File: config.mk
export PLATFORM = asap7
export DESIGN_NAME = rf_scoreboard_arb
export DESIGN_NICKNAME = d
export VERILOG_FILES = /design/src/rtl/rf_scoreboard_arb_pkg.sv /design/src/rtl/rf_wb_buffer.sv /design/src/rtl/rf_scoreboard_arb.sv
export SDC_FILE = /design/constraint.sdc
export NUM_CORES = 1
export LEC_CHECK = 0
export ABC_AREA = 1
export BUFFER_PORTS_ARGS = -buffer_cell BUFx4_ASAP7_75t_R
export CORE_MARGIN = 0.5
export CORE_UTILIZATION = 47
export CORNER = TC
export CTS_BUF_LIST = BUFx8_ASAP7_75t_R BUFx16f_ASAP7_75t_R
export CTS_CLUSTER_DIAMETER = 15
export CTS_CLUSTER_SIZE = 24
export DETAILED_ROUTE_END_ITERATION = 10
export PLACE_DENSITY_LB_ADDON = 0.25
export SLEW_MARGIN = 10
export SYNTH_ARGS = -nofsm -noshare
export SYNTH_HDL_FRONTEND = slang
export SYNTH_SLANG_ARGS = --single-unit
File: constraint.sdc
# times in ps, capacitances in fF
create_clock -name clk -period 355 [get_ports clk]
set_input_delay 53.25 -clock clk [delete_from_list [all_inputs] [get_ports clk]]
set_output_delay 53.25 -clock clk [all_outputs]
set_load 0.5 [all_outputs]
File: src/rtl/rf_scoreboard_arb_pkg.sv
// ---------------------------------------------------------------------------
// rf_scoreboard_arb_pkg
// Shared widths, defaults and the holding-buffer state type for the
// register-file scoreboard / write-port arbiter and its buffer sub-module.
// ---------------------------------------------------------------------------
package rf_scoreboard_arb_pkg;

    localparam int XLEN                 = 32;  // register data width
    localparam int NREG                 = 32;  // architectural registers
    localparam int RADDR_W              = 5;   // register address width
    localparam int STARVE_LIMIT_DEFAULT = 8;   // held cycles before starve
    localparam int STARVE_CNT_W         = 3;   // saturating starve counter

    // One-entry holding buffer for long-latency unit results.
    typedef enum logic {
        EMPTY = 1'b0,
        FULL  = 1'b1
    } buf_state_t;

endpackage

File: src/rtl/rf_wb_buffer.sv
// ---------------------------------------------------------------------------
// rf_wb_buffer
// One-entry holding buffer for long-latency unit results plus the starve
// counter. The pipeline writeback always owns the register-file port; the
// buffer drains only in cycles with no writeback, and refuses new results
// only while it is FULL and cannot drain, so nothing is ever overwritten.
//
// Ports
//   clk, rst          core clock, asynchronous active-low reset
//   wb_valid          pipeline writeback present this cycle (blocks drain)
//   lu_valid/lu_rd/lu_data, lu_ready   long-unit result handshake
//   buf_full          buffer holds a result
//   buf_rd/buf_data   buffered result (meaningful only while buf_full)
//   starve            registered: buffered result has waited too long
// ---------------------------------------------------------------------------
module rf_wb_buffer
    import rf_scoreboard_arb_pkg::*;
#(
    parameter int STARVE_LIMIT = STARVE_LIMIT_DEFAULT
) (
    input  logic               clk,
    input  logic               rst,
    input  logic               wb_valid,
    input  logic               lu_valid,
    input  logic [RADDR_W-1:0] lu_rd,
    input  logic [XLEN-1:0]    lu_data,
    output logic               lu_ready,
    output logic               buf_full,
    output logic [RADDR_W-1:0] buf_rd,
    output logic [XLEN-1:0]    buf_data,
    output logic               starve
);

    localparam logic [31:0] STARVE_THRESH = 32'(STARVE_LIMIT - 1);

    buf_state_t              state_q, state_d;
    logic [STARVE_CNT_W-1:0] cnt_q, cnt_d;
    logic                    capture;
    logic                    drain;

    assign buf_full = (state_q == FULL);
    // A FULL buffer can still accept when it drains in the same cycle.
    assign lu_ready = !buf_full || !wb_valid;
    assign capture  = lu_valid && lu_ready;
    assign drain    = buf_full && !wb_valid;

    always_comb begin
        state_d = state_q;
        cnt_d   = cnt_q;
        if (capture) begin
            state_d = FULL;
        end else if (drain) begin
            state_d = EMPTY;
        end
        if (drain) begin
            cnt_d = '0;
        end else if (buf_full && (cnt_q != '1)) begin
            cnt_d = cnt_q + 3'd1;
        end
    end

    always_ff @(posedge clk or negedge rst) begin
        if (!rst) begin
            state_q <= EMPTY;
            cnt_q   <= '0;
            starve  <= 1'b0;
        end else begin
            state_q <= state_d;
            cnt_q   <= cnt_d;
            // Built from the next count so starve always agrees with the counter.
            starve  <= (32'(cnt_d) >= STARVE_THRESH);
        end
    end

    // NOTE: payload storage has no reset; its validity is carried entirely by
    // state_q, so resetting it would only cost reset routing.
    always_ff @(posedge clk) begin
        if (capture) begin
            buf_rd   <= lu_rd;
            buf_data <= lu_data;
        end
    end

endmodule

File: src/rtl/rf_scoreboard_arb.sv
// ---------------------------------------------------------------------------
// rf_scoreboard_arb
// Register scoreboard and register-file write-port arbiter. Tracks one
// pending-write bit per register, stalls decode on any hazard against a
// pending write, and arbitrates the single write port between the pipeline
// writeback (priority) and a buffered long-latency unit result.
//
// Ports
//   clk, rst                                core clock, async active-low reset
//   issue_valid, issue_rd/rs1/rs2, issue_stall   decode issue and hazard stall
//   wb_valid, wb_rd, wb_data                pipeline writeback (never stalled)
//   lu_valid, lu_rd, lu_data, lu_ready      long-unit result handshake
//   rf_regwrite, rf_rd, rf_wdata            registered register-file write
//   busy                                    pending-write bit per register
//   starve                                  buffered result held too long
// ---------------------------------------------------------------------------
module rf_scoreboard_arb
    import rf_scoreboard_arb_pkg::*;
#(
    parameter int STARVE_LIMIT = STARVE_LIMIT_DEFAULT
) (
    input  logic               clk,
    input  logic               rst,
    input  logic               issue_valid,
    input  logic [RADDR_W-1:0] issue_rd,
    input  logic [RADDR_W-1:0] issue_rs1,
    input  logic [RADDR_W-1:0] issue_rs2,
    output logic               issue_stall,
    input  logic               wb_valid,
    input  logic [RADDR_W-1:0] wb_rd,
    input  logic [XLEN-1:0]    wb_data,
    input  logic               lu_valid,
    input  logic [RADDR_W-1:0] lu_rd,
    input  logic [XLEN-1:0]    lu_data,
    output logic               lu_ready,
    output logic               rf_regwrite,
    output logic [RADDR_W-1:0] rf_rd,
    output logic [XLEN-1:0]    rf_wdata,
    output logic [NREG-1:0]    busy,
    output logic               starve
);

    logic               buf_full;
    logic [RADDR_W-1:0] buf_rd;
    logic [XLEN-1:0]    buf_data;
    logic               sel_valid;
    logic [RADDR_W-1:0] sel_rd;
    logic [XLEN-1:0]    sel_data;
    logic               sel_write;
    logic               issue_accept;
    logic [NREG-1:0]    set_mask;
    logic [NREG-1:0]    clr_mask;
    logic [NREG-1:0]    busy_d;

    rf_wb_buffer #(
        .STARVE_LIMIT (STARVE_LIMIT)
    ) u_buffer (
        .clk      (clk),
        .rst      (rst),
        .wb_valid (wb_valid),
        .lu_valid (lu_valid),
        .lu_rd    (lu_rd),
        .lu_data  (lu_data),
        .lu_ready (lu_ready),
        .buf_full (buf_full),
        .buf_rd   (buf_rd),
        .buf_data (buf_data),
        .starve   (starve)
    );

    // Registered busy only: a write completing this cycle does not release
    // the stall until the following cycle.
    assign issue_stall  = issue_valid && (busy[issue_rs1] || busy[issue_rs2] || busy[issue_rd]);
    assign issue_accept = issue_valid && !issue_stall;

    always_comb begin
        // NOTE: every output gets a default first so no path leaves one
        // unassigned, which would otherwise infer a latch.
        sel_valid = 1'b0;
        sel_rd    = '0;
        sel_data  = '0;
        if (wb_valid) begin
            sel_valid = 1'b1;
            sel_rd    = wb_rd;
            sel_data  = wb_data;
        end else if (buf_full) begin
            sel_valid = 1'b1;
            sel_rd    = buf_rd;
            sel_data  = buf_data;
        end
    end

    // x0 writes still consume their slot (a buffered x0 drains) but never
    // reach the register file or the scoreboard.
    assign sel_write = sel_valid && (sel_rd != '0);

    always_comb begin
        set_mask = '0;
        clr_mask = '0;
        if (sel_write) begin
            clr_mask[sel_rd] = 1'b1;
        end
        if (issue_accept && (issue_rd != '0)) begin
            set_mask[issue_rd] = 1'b1;
        end
        // Set is applied after clear so a new issue wins over a completing write.
        busy_d    = (busy & ~clr_mask) | set_mask;
        busy_d[0] = 1'b0;
    end

    // NOTE: state is updated with non-blocking assignments so every flop
    // samples pre-edge values regardless of statement order.
    always_ff @(posedge clk or negedge rst) begin
        if (!rst) begin
            busy        <= '0;
            rf_regwrite <= 1'b0;
            rf_rd       <= '0;
            rf_wdata    <= '0;
        end else begin
            busy        <= busy_d;
            rf_regwrite <= sel_write;
            if (sel_write) begin
                rf_rd    <= sel_rd;
                rf_wdata <= sel_data;
            end
        end
    end

endmodule

### After elaboration in Yosys (flattened, before gate mapping)

Index checks and enable logic that the tools add are counted.

* $add $sub $neg: 1
* magnitude comparators: 7
* eq/ne operators: 1
* multiplexer cells: 22
* bitwise operators: 3
* reduce and logical (&&, ||, !) cells: 18

Operators with widths (number)
* two-way mux 32 bit: 4
* bitwise AND 32 bit: 1
* NOT 32 bit: 1
* OR 32 bit: 1
* less-than comparator 5 x 6 -> 1 bit (second input constant): 4
* binary-select mux 1 bit (select 5 bit): 3
* demux 1 bit (select 5 bit): 2
* greater-or-equal comparator 5 x 1 -> 1 bit (second input constant): 2
* two-way mux 5 bit: 2
* nonzero test 5 bit: 2
* logical AND 1 bit: 9
* two-way mux 1 bit: 9
* two-way mux 3 bit: 2
* adder 3 x 1 -> 3 bit (second input constant): 1
* greater-or-equal comparator 3 bit (second input constant): 1
* zero test 1 bit: 3
* logical OR 1 bit: 3
* inequality test 3 bit (second input constant): 1
* nonzero test 2 bit: 1

* bits in registers: 111
* bits of input ports: 94
* logic and storage cells: 61

### Depth between registers and ports, before layout

Gate-level depths: netlist of the first run.

* depth after elaboration: 10
* gate-level depth with buffers: 12

### By module

From an unflattened synthesis of the first run, not the netlist that was laid out.

* cell total of the unflattened synthesis: 799
* area, all modules: 99.334 um^2

By module, submodules not included
* rf_scoreboard_arb: times used 1, cells an instance 611, area an instance 74.708 um^2, sequential area each 26.157 um^2
* rf_wb_buffer: times used 1, cells an instance 188, area an instance 24.626 um^2, sequential area each 12.685 um^2

### Worst setup path after synthesis of the first run

OpenSTA, ideal clock, no wires.

* path type: register to register
* from: register u_buffer.state_q (netlist: u_buffer.buf_full)
* to: register rf_wdata[18]
* setup time: 19.0 ps
* arrival: 273.9 ps
* required time: 336.0 ps
* setup slack: 62.2 ps
* cell stages (with the launch flop): 9
* buffers on the path: 3
* period minus slack after synthesis: 292.8 ps
* cells stage by stage: DFFASRHQNx1 -> NOR2x1 -> BUFx3 -> AO22x1 -> NOR2x1 -> BUFx2 -> BUFx2 -> AND3x1 -> AO21x1

* longest elaborated chain between the ends: 4
* elaborated cells between the ends (all ways): 8

RTL lines
* start: declaration: line rf_wb_buffer.sv:36 `buf_state_t state_q, state_d;`
* start signal: assignment: line rf_wb_buffer.sv:68 `state_q <= state_d;`
* two-way mux 5 bit: line rf_scoreboard_arb.sv:86 `end else if (buf_full) begin`
* two-way mux 5 bit: line rf_scoreboard_arb.sv:82 `if (wb_valid) begin`
* nonzero test 5 bit: line rf_scoreboard_arb.sv:95 `assign sel_write = sel_valid && (sel_rd != '0);`
* logical AND 1 bit: line rf_scoreboard_arb.sv:95
* end signal: assignment: line rf_scoreboard_arb.sv:124 `rf_wdata <= sel_data;`
* end: declaration: line rf_scoreboard_arb.sv:38 `output logic [XLEN-1:0] rf_wdata,`

Parallel ways exist; a longest one is shown, timed or not.
A chain may end at the register's enable or synchronous reset.

### Worst setup path after layout of the first run

* from: register busy[13]
* to: output port issue_stall

* longest elaborated chain between the ends: 5
* elaborated cells between the ends (all ways): 9

RTL lines
* start: declaration: line rf_scoreboard_arb.sv:39 `output logic [NREG-1:0] busy,`
* start signal: assignment: line rf_scoreboard_arb.sv:120 `busy <= busy_d;`
* binary-select mux 1 bit (select 5 bit): line rf_scoreboard_arb.sv:73 `assign issue_stall = issue_valid && (busy[issue_rs1] || busy[issue_rs2] || busy[issue_rd]);`
* two-way mux 1 bit (not written as such): line rf_scoreboard_arb.sv:73
* logical OR 1 bit: line rf_scoreboard_arb.sv:73
* logical OR 1 bit (*): line rf_scoreboard_arb.sv:73
* logical AND 1 bit (*): line rf_scoreboard_arb.sv:73
* end: declaration: line rf_scoreboard_arb.sv:28 `output logic issue_stall,`

Every way passes the cells marked *; elsewhere a longest branch is shown, timed or not. The select of a mux whose other input is x is not followed.

==> results.sh, run 1 <==
export IMPL_port_buffers=165
export IMPL_fin_ws_ps=2.761
export IMPL_viasPerCell=6.753
export IMPL_drtIter0Drc=165
export IMPL_max_slew_margin_rel_pct=30.20
export IMPL_ys_warn_count=1
export IMPL_drcViolationCount=0
export IMPL_grt_ovfl_total=0
export IMPL_routedWlPerCell_um=1.929
export IMPL_area_delta_synth_final_pct=24.98
export IMPL_internal_power_mw=0.8362
export IMPL_cp_max_fo=4
export IMPL_yosys_top_cells_area="DFFASRHQNx1 (28%), DFFHQNx1 (11%), AO21x1 (11%), NAND2x1 (9.3%), AND3x1 (7.7%)"
export IMPL_finish_utilization_pct=59.74
export IMPL_synth_area_per_cell_um2=0.1247
export IMPL_comb_power_share_pct=43.6
export IMPL_ff2ff_path_depth=13
export IMPL_fin_skew_ps=5.235
export IMPL_pin_count=167
export IMPL_fmax_mhz=2839
export IMPL_cts_num_sinks=111
export IMPL_worstMarginPinSlew_ps=223.4
export IMPL_clk_latency_ps=57
export IMPL_clk_path_buf_depth=2
export IMPL_cp_end_kind="primary output"
export IMPL_maxSlewViolCount=0
export IMPL_cts_tree="done"
export IMPL_syn_area_um2=99.00
export IMPL_grt_pass1_wl_um=3546
export IMPL_grt_usage_pct=11.34
export IMPL_leakagePower_nw=91.91
export IMPL_power_share_clock_pct=19.1
export IMPL_timing_rr_end="busy[29]"
export IMPL_r2r_slack_ps=22
export IMPL_cts_root_buf="BUFx8"
export IMPL_cp_start_kind="flop"
export IMPL_htree_levels=3
export IMPL_synth_top_cell_by_area="DFFASRHQNx1"
export IMPL_grt_pass1_vias=7169
export IMPL_preCtsSetupSlack_ps=21.11
export IMPL_switchingPower_mw=0.4538
export IMPL_hold_path_class="input pin to asynchronous set/reset pin"
export IMPL_period_share_pct=99.22
export IMPL_min_period_ps=352.2
export IMPL_setup_viol=0
export IMPL_vias=7753
export IMPL_ys_ff_latch=111
export IMPL_seq_area_frac_synth_pct=39.23
export IMPL_status="completed"
export IMPL_grt_max_degree=75
export IMPL_die_h_um=15.51
export IMPL_antenna_cells=0
export IMPL_holdBufCountCts=0
export IMPL_final_nets=1131
export IMPL_path_clk_slew_ps=20
export IMPL_fin_setup_tns_ps=0
export IMPL_swShare_pct=35.18
export IMPL_peakVddDrop_uv=2996
export IMPL_hpwlAfterDp_um=1690
export IMPL_layout_drive_gt1_share_pct=26.10
export IMPL_worstReg2RegStart="busy[13]"
export IMPL_routed_wl_um=2214
export IMPL_seq_power_share_pct=37.4
export IMPL_die_area_um2=240.7
export IMPL_cts_buffers=9
export IMPL_rows=53
export IMPL_worstPathRequired_ps=302
export IMPL_path_class="flop to primary output"
export IMPL_drv_cap=0
export IMPL_yosysUniqueCellTypes=30
export IMPL_core_area_um2=207.1
export IMPL_cp_arrival_ps=299
export IMPL_hold_viol=0
export IMPL_ant_nets=0
export IMPL_dr_pass1_iters=4
export IMPL_rsz0062_at_grt="yes"
export IMPL_powerDensity_nw_per_um2=10430
export IMPL_place_congestion=0.5774
export IMPL_dieWidth_um=15.51
export IMPL_netlist_area_leader_share_pct=28.34
export IMPL_syn_inst=794
export IMPL_start_util_pct=47.80
## registers in the layout, summed over array words and instances (netlist names)
signal and cells:
u_buffer.buf_full 1, rf_regwrite 1, rf_rd 5, rf_wdata 32
busy 31, u_buffer.buf_rd 5, u_buffer.buf_data 32, u_buffer.cnt_q 3
u_buffer.starve 1
## per-layer routing
layer  vias to the layer above  track usage, %  wire (um)
M1                        2998               -          -
M2                        4167           26.95        835
M3                         508           22.00       1057
M4                          80           3.982        267
M5                           0           2.697         54
M6                           0               0          0
M7                           -               0          0
## power by group through the flow
| stage | Clock, mW | Sequential (mW) | Combinational, mW |
|---|---|---|---|
| final | 0.246 | 0.482 | 0.562 |
| after global routing | 0.258 | 0.486 | 0.591 |
| after CTS | 0.248 | 0.481 | 0.554 |
| after detailed placement | 0 | 0.497 | 0.513 |
| after global placement | 0 | 0.496 | 0.510 |
| after floorplan | 0 | 0.487 | 0.349 |
## cells by family (layout without fill, tap and decap cells)
logic type             after synthesis  after routing  synth area share (%)
AO/OA/AOI/OAI                      264            264                 28.07
flip-flops                         111            111                 39.23
AND/OR/NAND/NOR                    229            229                 20.84
buffers and inverters              188            363                 11.77
other                                2             75               0.08837
## cell usage after synthesis
master and number:
NOR3x2 1, AO21x1 122, INVx3 3, AO22x2 1, OR3x1 2, BUFx6f 8, NAND2x2 1, OAI21x1 54
OA21x2 4, BUFx4f 2, TIELOx1 1, AOI211x1 1, AND2x4 1, BUFx3 3, BUFx2 36, INVx5 1
AO22x1 36, AOI21x1 46, DFFASRHQNx1 74, INVx2 3, NAND3x1 1, INVx1 127, TIEHIx1 1, AND3x1 87
NAND3x2 1, DFFHQNx1 37, NOR2x1 22, BUFx12f 5, AND2x2 8, NAND2x1 105
## metrics by stage
step	instances	hold WS (ps)	total power, mW	cell area (um^2)
after global placement	1112	64.10	1.006	119.2
after CTS	1144	27.39	1.284	123.3
final	1148	13.21	1.290	123.7
after detailed placement	1112	64.51	1.011	119.2
after global routing	1148	17.13	1.336	123.7
after floorplan	867	32.09	0.8363	102.2
## worst max-delay path by stage
stage,start,end,cells past startpoint,slack (ps)
after CTS,busy[12],issue_stall,9,2
after global placement,wb_valid,rf_wdata[25],8,23
after floorplan,u_buffer.buf_full,rf_wdata[18],8,62
final,busy[13],issue_stall,10,3
after global routing,busy[13],issue_stall,10,-9
after detailed placement,wb_valid,rf_wdata[23],8,21
## cell usage in the layout, fill, tap and decap left out, types with 2 or more instances in the layout
| cell type | Yosys | final |
|---|---|---|
| DFFASRHQNx1 | 74 | 74 |
| NAND2x1 | 105 | 105 |
| AO22x1 | 36 | 36 |
| INVx6 | 0 | 2 |
| INVx2 | 3 | 25 |
| OR3x1 | 2 | 2 |
| TIEHIx1 | 1 | 74 |
| NOR2x1 | 22 | 22 |
| INVx1 | 127 | 108 |
| AO21x1 | 122 | 122 |
| DFFHQNx1 | 37 | 37 |
| AND3x1 | 87 | 87 |
| AOI21x1 | 46 | 46 |
| OA21x2 | 4 | 4 |
| BUFx4 | 0 | 164 |
| AND2x2 | 8 | 8 |
| BUFx3 | 3 | 44 |
| BUFx6f | 8 | 4 |
| OAI21x1 | 54 | 54 |
| BUFx8 | 0 | 10 |
| INVx3 | 3 | 3 |
## cell type report
| class | instances | area, um^2 |
|---|---|---|
| Multi-Input combinational cell | 493 | 48.42 |
| Sequential cell | 111 | 38.84 |
| Tap cell | 106 | 3.091 |
| Tie cell | 75 | 3.281 |
| Fill cell | 1151 | 83.37 |
| Timing Repair Buffer | 213 | 21.29 |
| Inverter | 134 | 6.357 |
| Clock inverter | 5 | 0.3791 |
| Clock buffer | 11 | 2.070 |
## what timing repair did
| action | CTS | global route |
|---|---|---|
| pin swaps | 1 | 5 |
| cloned | 0 | 0 |
| resized for setup | 16 | 6 |
| hold endpoints to repair | 0 | 0 |
| setup buffers | 16 | 4 |
| setup endpoints to repair | 1 | 1 |
## worst max-delay path: stages, from the launching register on
cell and delay [ps]:
DFFASRHQNx1 76, INVx1 24, NAND2x1 13, AOI21x1 15, OAI21x1 13, NAND2x1 16
NOR2x1 17, NAND2x2 19, NOR3x2 14, AOI21x1 16, BUFx4f 19
Power figures use the tool's default switching activity.
==> run 2: changes to the inputs <==
--- a/config.mk
+++ b/config.mk
@@ -14,7 +14,7 @@
 export CTS_CLUSTER_DIAMETER = 15
 export CTS_CLUSTER_SIZE = 24
 export DETAILED_ROUTE_END_ITERATION = 10
-export PLACE_DENSITY_LB_ADDON = 0.25
+export PLACE_DENSITY_LB_ADDON = 0.15
 export SLEW_MARGIN = 10
 export SYNTH_ARGS = -nofsm -noshare
 export SYNTH_HDL_FRONTEND = slang
==> run 2 against run 1 <==
  * Count of clock-buffer cells in the layout fell by 1
  * Via count fell by 0.81%
  * Hold slack improved by 0.82 ps
  * Maximum frequency rose by 1.9%
  * Critical endpoint unchanged
  * Largest power group unchanged
  * Highest routed layer unchanged
==> results.sh, run 2 (synthesis gave the netlist of run 1 again) <==
export IMPL_cp_start_kind="flop"
export IMPL_min_period_ps=345.7
export IMPL_drtIter0Drc=183
export IMPL_dieWidth_um=15.51
export IMPL_layout_drive_gt1_share_pct=26.48
export IMPL_grt_pass1_wl_um=3554
export IMPL_seq_power_share_pct=36.8
export IMPL_cts_tree="done"
export IMPL_leakagePower_nw=92.75
export IMPL_holdBufCountCts=0
export IMPL_cp_arrival_ps=292
export IMPL_start_util_pct=47.80
export IMPL_setup_viol=0
export IMPL_dr_wl_m4_um=209
export IMPL_ant_nets=0
export IMPL_wl_m3_um=1119
export IMPL_fin_skew_ps=5.256
export IMPL_ff2ff_path_depth=7
export IMPL_finish_utilization_pct=60.10
export IMPL_worstReg2RegStart="u_buffer.buf_full"
export IMPL_cts_num_sinks=111
export IMPL_max_slew_margin_rel_pct=34.05
export IMPL_swShare_pct=35.35
export IMPL_drcViolationCount=0
export IMPL_drv_cap=0
export IMPL_grt_ovfl_total=0
export IMPL_grt_pass1_vias=7356
export IMPL_r2r_slack_ps=46
export IMPL_worstPathRequired_ps=302
export IMPL_cp_max_fo=3
export IMPL_place_congestion=0.5901
export IMPL_final_cell_mix="BUFx4 (164), AO21x1 (122), INVx1 (110)"
export IMPL_cts_root_buf="BUFx8"
export IMPL_grt_usage_pct=11.37
export IMPL_pin_count=167
export IMPL_power_share_clock_pct=18.4
export IMPL_antenna_cells=0
export IMPL_peakVddDrop_uv=2860
export IMPL_die_h_um=15.51
export IMPL_die_area_um2=240.7
export IMPL_powerDensity_nw_per_um2=10420
export IMPL_hpwlAfterDp_um=1699
export IMPL_status="completed"
export IMPL_area_delta_synth_final_pct=25.73
export IMPL_top_regs="rf_wdata (32), u_buffer.buf_data (32), busy (31)"
export IMPL_cts_buffers=9
export IMPL_viasPerCell=6.652
export IMPL_wirelength_m2_um=843
export IMPL_routedWlPerCell_um=1.939
export IMPL_dp_cells=1113
export IMPL_hold_viol=0
export IMPL_worstMarginPinSlew_ps=211.1
export IMPL_fmax_mhz=2893
export IMPL_switchingPower_mw=0.4587
export IMPL_fillers=1223
export IMPL_final_cells=1156
export IMPL_path_class="flop to primary output"
export IMPL_register_area_um2=38.84
export IMPL_grt_max_degree=75
export IMPL_hold_path_class="input pin to asynchronous set/reset pin"
export IMPL_timing_rr_end="rf_wdata[25]"
export IMPL_path_clk_slew_ps=21
export IMPL_period_share_pct=97.38
export IMPL_dr_pass1_iters=4
export IMPL_htree_levels=3
export IMPL_comb_power_share_pct=44.8
export IMPL_rsz0062_at_grt="yes"
export IMPL_multi_input_area_um2=48.42
export IMPL_layout_commonest_cell="BUFx4"
export IMPL_cp_end_kind="primary output"
export IMPL_internal_power_mw=0.8388
export IMPL_port_buffers=165
export IMPL_core_area_um2=207.1
export IMPL_routed_wl_um=2241
export IMPL_clk_latency_ps=57
export IMPL_rows=53
export IMPL_final_nets=1139
export IMPL_clk_path_buf_depth=2
export IMPL_maxSlewViolCount=0
export IMPL_vias=7690
==> run 2: cell types whose count changed in the layout (fill, tap and decap cells not counted) <==
cell,delta
BUFx3,+8
INVx1,+2
INVx6,-2
BUFx8,-1
CKINVDCx5p33,+1
INVx2,-1
INVx5,+1
==> run 2: repair_timing <==
action                                  CTS  global route
pin swaps                                 1             5
setup buffers                            20             7
resized for setup                        18             2
endpoints found under the setup margin    1             1
==> run 2: final cells by class <==
type,instances,area share [%]
Sequential cell,111,31.21
Clock buffer,10,1.523
Multi-Input combinational cell,493,38.90
Inverter,134,5.084
Clock inverter,6,0.5037
Tie cell,75,2.636
Timing Repair Buffer,221,17.66
Tap cell,106,2.483
==> run 2: how the worst max path moves through the flow <==
stage | from | to | cells after the start
after CTS | busy[28] | issue_stall | 10
after global routing | busy[18] | issue_stall | 10
after detailed placement | issue_rs1[0] | busy[6] | 11
after global placement | issue_rs1[0] | issue_stall | 10
after floorplan | u_buffer.buf_full | rf_wdata[18] | 8
final | busy[24] | issue_stall | 10
==> run 2: critical path, stage by stage, from the launching register on <==
cell         delay [ps]
DFFASRHQNx1          72
INVx2                21
NAND2x1              12
AOI21x1              16
OAI21x1              13
NAND2x1              16
NOR2x1               18
NAND2x2              18
NOR3x2               14
AOI21x1              16
BUFx4f               19
==> run 2: routing by layer <==
layer | GRT usage (%) | share of wire (%) | vias to the layer above
M1 | - | - | 3015
M2 | 25.90 | 38 | 4129
M3 | 23.43 | 50 | 461
M4 | 2.845 | 9.3 | 85
M5 | 3.270 | 3.0 | 0
M6 | 0 | 0 | 0
M7 | 0 | 0 | -
==> run 2: power groups by stage <==
| stage | combinational, mW | sequential [mW] | clock (mW) |
|---|---|---|---|
| 3_5_place_dp | 0.516 | 0.497 | 0 |
| 4_1_cts | 0.571 | 0.478 | 0.240 |
| 6_report | 0.581 | 0.477 | 0.239 |
| 5_1_grt | 0.610 | 0.482 | 0.250 |
| 2_1_floorplan | 0.349 | 0.487 | 0 |
| 3_3_place_gp | 0.514 | 0.496 | 0 |
==> run 2: through the flow <==
step / area (um^2) / setup TNS [ps] / hold slack, ps / setup WS (ps) / total power, mW
floorplan: 102.2 / 0 / 32.09 / 62.15 / 0.8363
global placement: 119.3 / 0 / 64.10 / 26.67 / 1.010
detailed placement: 119.3 / 0 / 64.29 / 22.90 / 1.013
CTS: 123.8 / 0 / 27.52 / 1.956 / 1.289
global route: 124.5 / -3.530 / 23.40 / -3.530 / 1.342
finish: 124.5 / 0 / 14.03 / 9.291 / 1.298
==> run 3: changes to the inputs <==
--- a/config.mk
+++ b/config.mk
@@ -10,11 +10,10 @@
 export CORE_MARGIN = 0.5
 export CORE_UTILIZATION = 47
 export CORNER = TC
-export CTS_BUF_LIST = BUFx8_ASAP7_75t_R BUFx16f_ASAP7_75t_R
-export CTS_CLUSTER_DIAMETER = 15
+export CTS_BUF_LIST = BUFx4_ASAP7_75t_R
 export CTS_CLUSTER_SIZE = 24
 export DETAILED_ROUTE_END_ITERATION = 10
-export PLACE_DENSITY_LB_ADDON = 0.15
+export PLACE_DENSITY = 0.78
 export SLEW_MARGIN = 10
 export SYNTH_ARGS = -nofsm -noshare
 export SYNTH_HDL_FRONTEND = slang
==> run 3 against run 2 <==
  * The run now ends with negative setup slack unresolved
  * Sequential cell count did not move
  * Sequential share of layout area is 0.11 points higher
  * Worst setup slack worse by 13 ps
  * Final cell count increased by 0.26%
  * Clock skew rose by 0.71 ps
  * Highest routed layer unchanged
==> results.sh, run 3 (synthesis gave the netlist of run 1 again) <==
export IMPL_cts_tree="done"
export IMPL_hold_path_class="input pin to asynchronous set/reset pin"
export IMPL_setup_viol=1
export IMPL_cp_end_kind="primary output"
export IMPL_maxSlewViolCount=0
export IMPL_final_nets=1142
export IMPL_dr_wl_m4_um=314
export IMPL_hold_viol=0
export IMPL_peakVddDrop_uv=3050
export IMPL_start_util_pct=47.80
export IMPL_final_cell_mix="BUFx4 (174), AO21x1 (122), INVx1 (109)"
export IMPL_cts_num_sinks=111
export IMPL_clk_latency_ps=68
export IMPL_layout_drive_gt1_share_pct=26.88
export IMPL_die_area_um2=240.7
export IMPL_port_buffers=165
export IMPL_drtIter0Drc=205
export IMPL_core_area_um2=207.1
export IMPL_ff2ff_path_depth=7
export IMPL_holdBufCountCts=0
export IMPL_vias=7891
export IMPL_viasPerCell=6.808
export IMPL_pin_count=167
export IMPL_routedWlPerCell_um=1.925
export IMPL_routed_wl_um=2231
export IMPL_grt_pass1_wl_um=3557
export IMPL_min_period_ps=358.7
export IMPL_rows=53
export IMPL_layout_commonest_cell="BUFx4"
export IMPL_period_share_pct=101.0
export IMPL_fin_setup_tns_ps=-3.697
export IMPL_path_class="flop to primary output"
export IMPL_worstMarginPinSlew_ps=211.0
export IMPL_dieWidth_um=15.51
export IMPL_fin_skew_ps=5.965
export IMPL_rsz0062_at_grt="yes"
export IMPL_die_h_um=15.51
export IMPL_wl_m3_um=1051
export IMPL_cts_buffers=9
export IMPL_fmax_mhz=2788
export IMPL_path_clk_slew_ps=33
export IMPL_grt_max_degree=75
export IMPL_leakagePower_nw=91.85
export IMPL_violations="negative setup slack"
export IMPL_powerDensity_nw_per_um2=10140
export IMPL_ant_nets=0
export IMPL_top_regs="rf_wdata (32), u_buffer.buf_data (32), busy (31)"
export IMPL_cp_start_kind="flop"
export IMPL_cp_max_fo=4
export IMPL_dr_pass1_iters=4
export IMPL_drcViolationCount=0
export IMPL_grt_ovfl_total=0
export IMPL_antenna_cells=0
export IMPL_area_delta_synth_final_pct=25.30
export IMPL_dp_cells=1111
export IMPL_cp_arrival_ps=305
export IMPL_placed_area_um2=119.1
export IMPL_grt_usage_pct=11.28
export IMPL_final_cells=1159
export IMPL_cts_root_buf="BUFx4"
export IMPL_hpwlAfterDp_um=1681
export IMPL_worstPathRequired_ps=302
export IMPL_clk_path_buf_depth=2
export IMPL_design_area_um2=124.0
export IMPL_wirelength_m2_um=814
export IMPL_max_slew_margin_rel_pct=34.07
export IMPL_grt_pass1_vias=7348
export IMPL_htree_levels=3
export IMPL_status="finished with violations"
export IMPL_place_congestion=0.5876
export IMPL_drv_cap=0
export IMPL_fin_ws_ps=-3.697
run 3: changes by cell type in the layout (fill, tap and decap cells not counted):
| cell | before | now |
|---|---|---|
| BUFx4 | 164 | 174 |
| INVx5 | 2 | 1 |
| INVx1 | 110 | 109 |
| BUFx3 | 52 | 55 |
| NOR2x1 | 22 | 21 |
| INVx3 | 3 | 6 |
| NOR2x2 | 0 | 1 |
| INVx6 | 0 | 2 |
| BUFx16f | 1 | 0 |
| INVx2 | 24 | 21 |
| BUFx8 | 9 | 0 |
run 3: routing by layer:
layer	vias to the layer above	global-route usage (%)	part of all wire, %
M6	0	0	0
M4	74	4.373	14
M2	4236	26.86	36
M1	3021	-	-
M3	560	21.93	47
M7	-	0	0
M5	0	2.175	2.2
run 3: repair_timing:
item,in CTS,in global routing
cloned,0,0
hold endpoints to repair,0,0
endpoints found under the setup margin,1,1
setup buffers,27,5
pin swaps,7,5
gates resized for setup,7,13
run 3: power by group:
group | switching, mW | internal (mW) | leakage [nW]
Sequential | 0.0436 | 0.431 | 21.1
Clock | 0.129 | 0.0609 | 1.87
Combinational | 0.291 | 0.302 | 68.9
Total | 0.465 | 0.793 | 91.8
run 3: worst max-delay path, stage by stage (launching register included):
cell and delay [ps]:
DFFASRHQNx1 71, INVx2 23, NAND2x1 13, AOI21x1 15, OAI21x1 13, NAND2x1 16, NOR2x1 17, NAND2x2 17
NOR3x2 14, AOI21x1 16, BUFx4f 19
run 3: layout make-up:
| cell class | instances | area, um^2 |
|---|---|---|
| tie | 75 | 3.281 |
| tap | 106 | 3.091 |
| inverter | 134 | 6.313 |
| clock buffer | 10 | 1.021 |
| timing repair buffer | 224 | 22.25 |
| multi-input combinational | 493 | 48.48 |
| sequential | 111 | 38.84 |
| clock inverter | 6 | 0.7727 |
| fill | 1115 | 83.05 |
run 3: worst paths after layout:
path,endpoint,startpoint,slack [ps]
worst max-delay path,issue_stall,busy[26],-4
worst min-delay path,busy[27],rst,8
worst max register to register,rf_wdata[29],u_buffer.buf_full,26
worst min register to register,u_buffer.cnt_q[1],u_buffer.cnt_q[2],59
max in group asynchronous,rf_wdata[23],rst,288
min in group clk,u_buffer.buf_data[25],lu_data[25],20
run 3: metrics by stage:
step | hold slack (ps) | power [mW] | setup slack, ps | utilization, %
2_1_floorplan | 32.09 | 0.8363 | 62.15 | -
3_3_place_gp | 62.56 | 1.003 | 20.72 | 57.52
3_5_place_dp | 63.85 | 1.010 | 15.31 | 57.52
4_1_cts | 16.14 | 1.242 | -9.117 | 59.60
5_1_grt | 8.451 | 1.299 | -17.28 | 59.90
6_report | 7.567 | 1.258 | -3.697 | 59.90
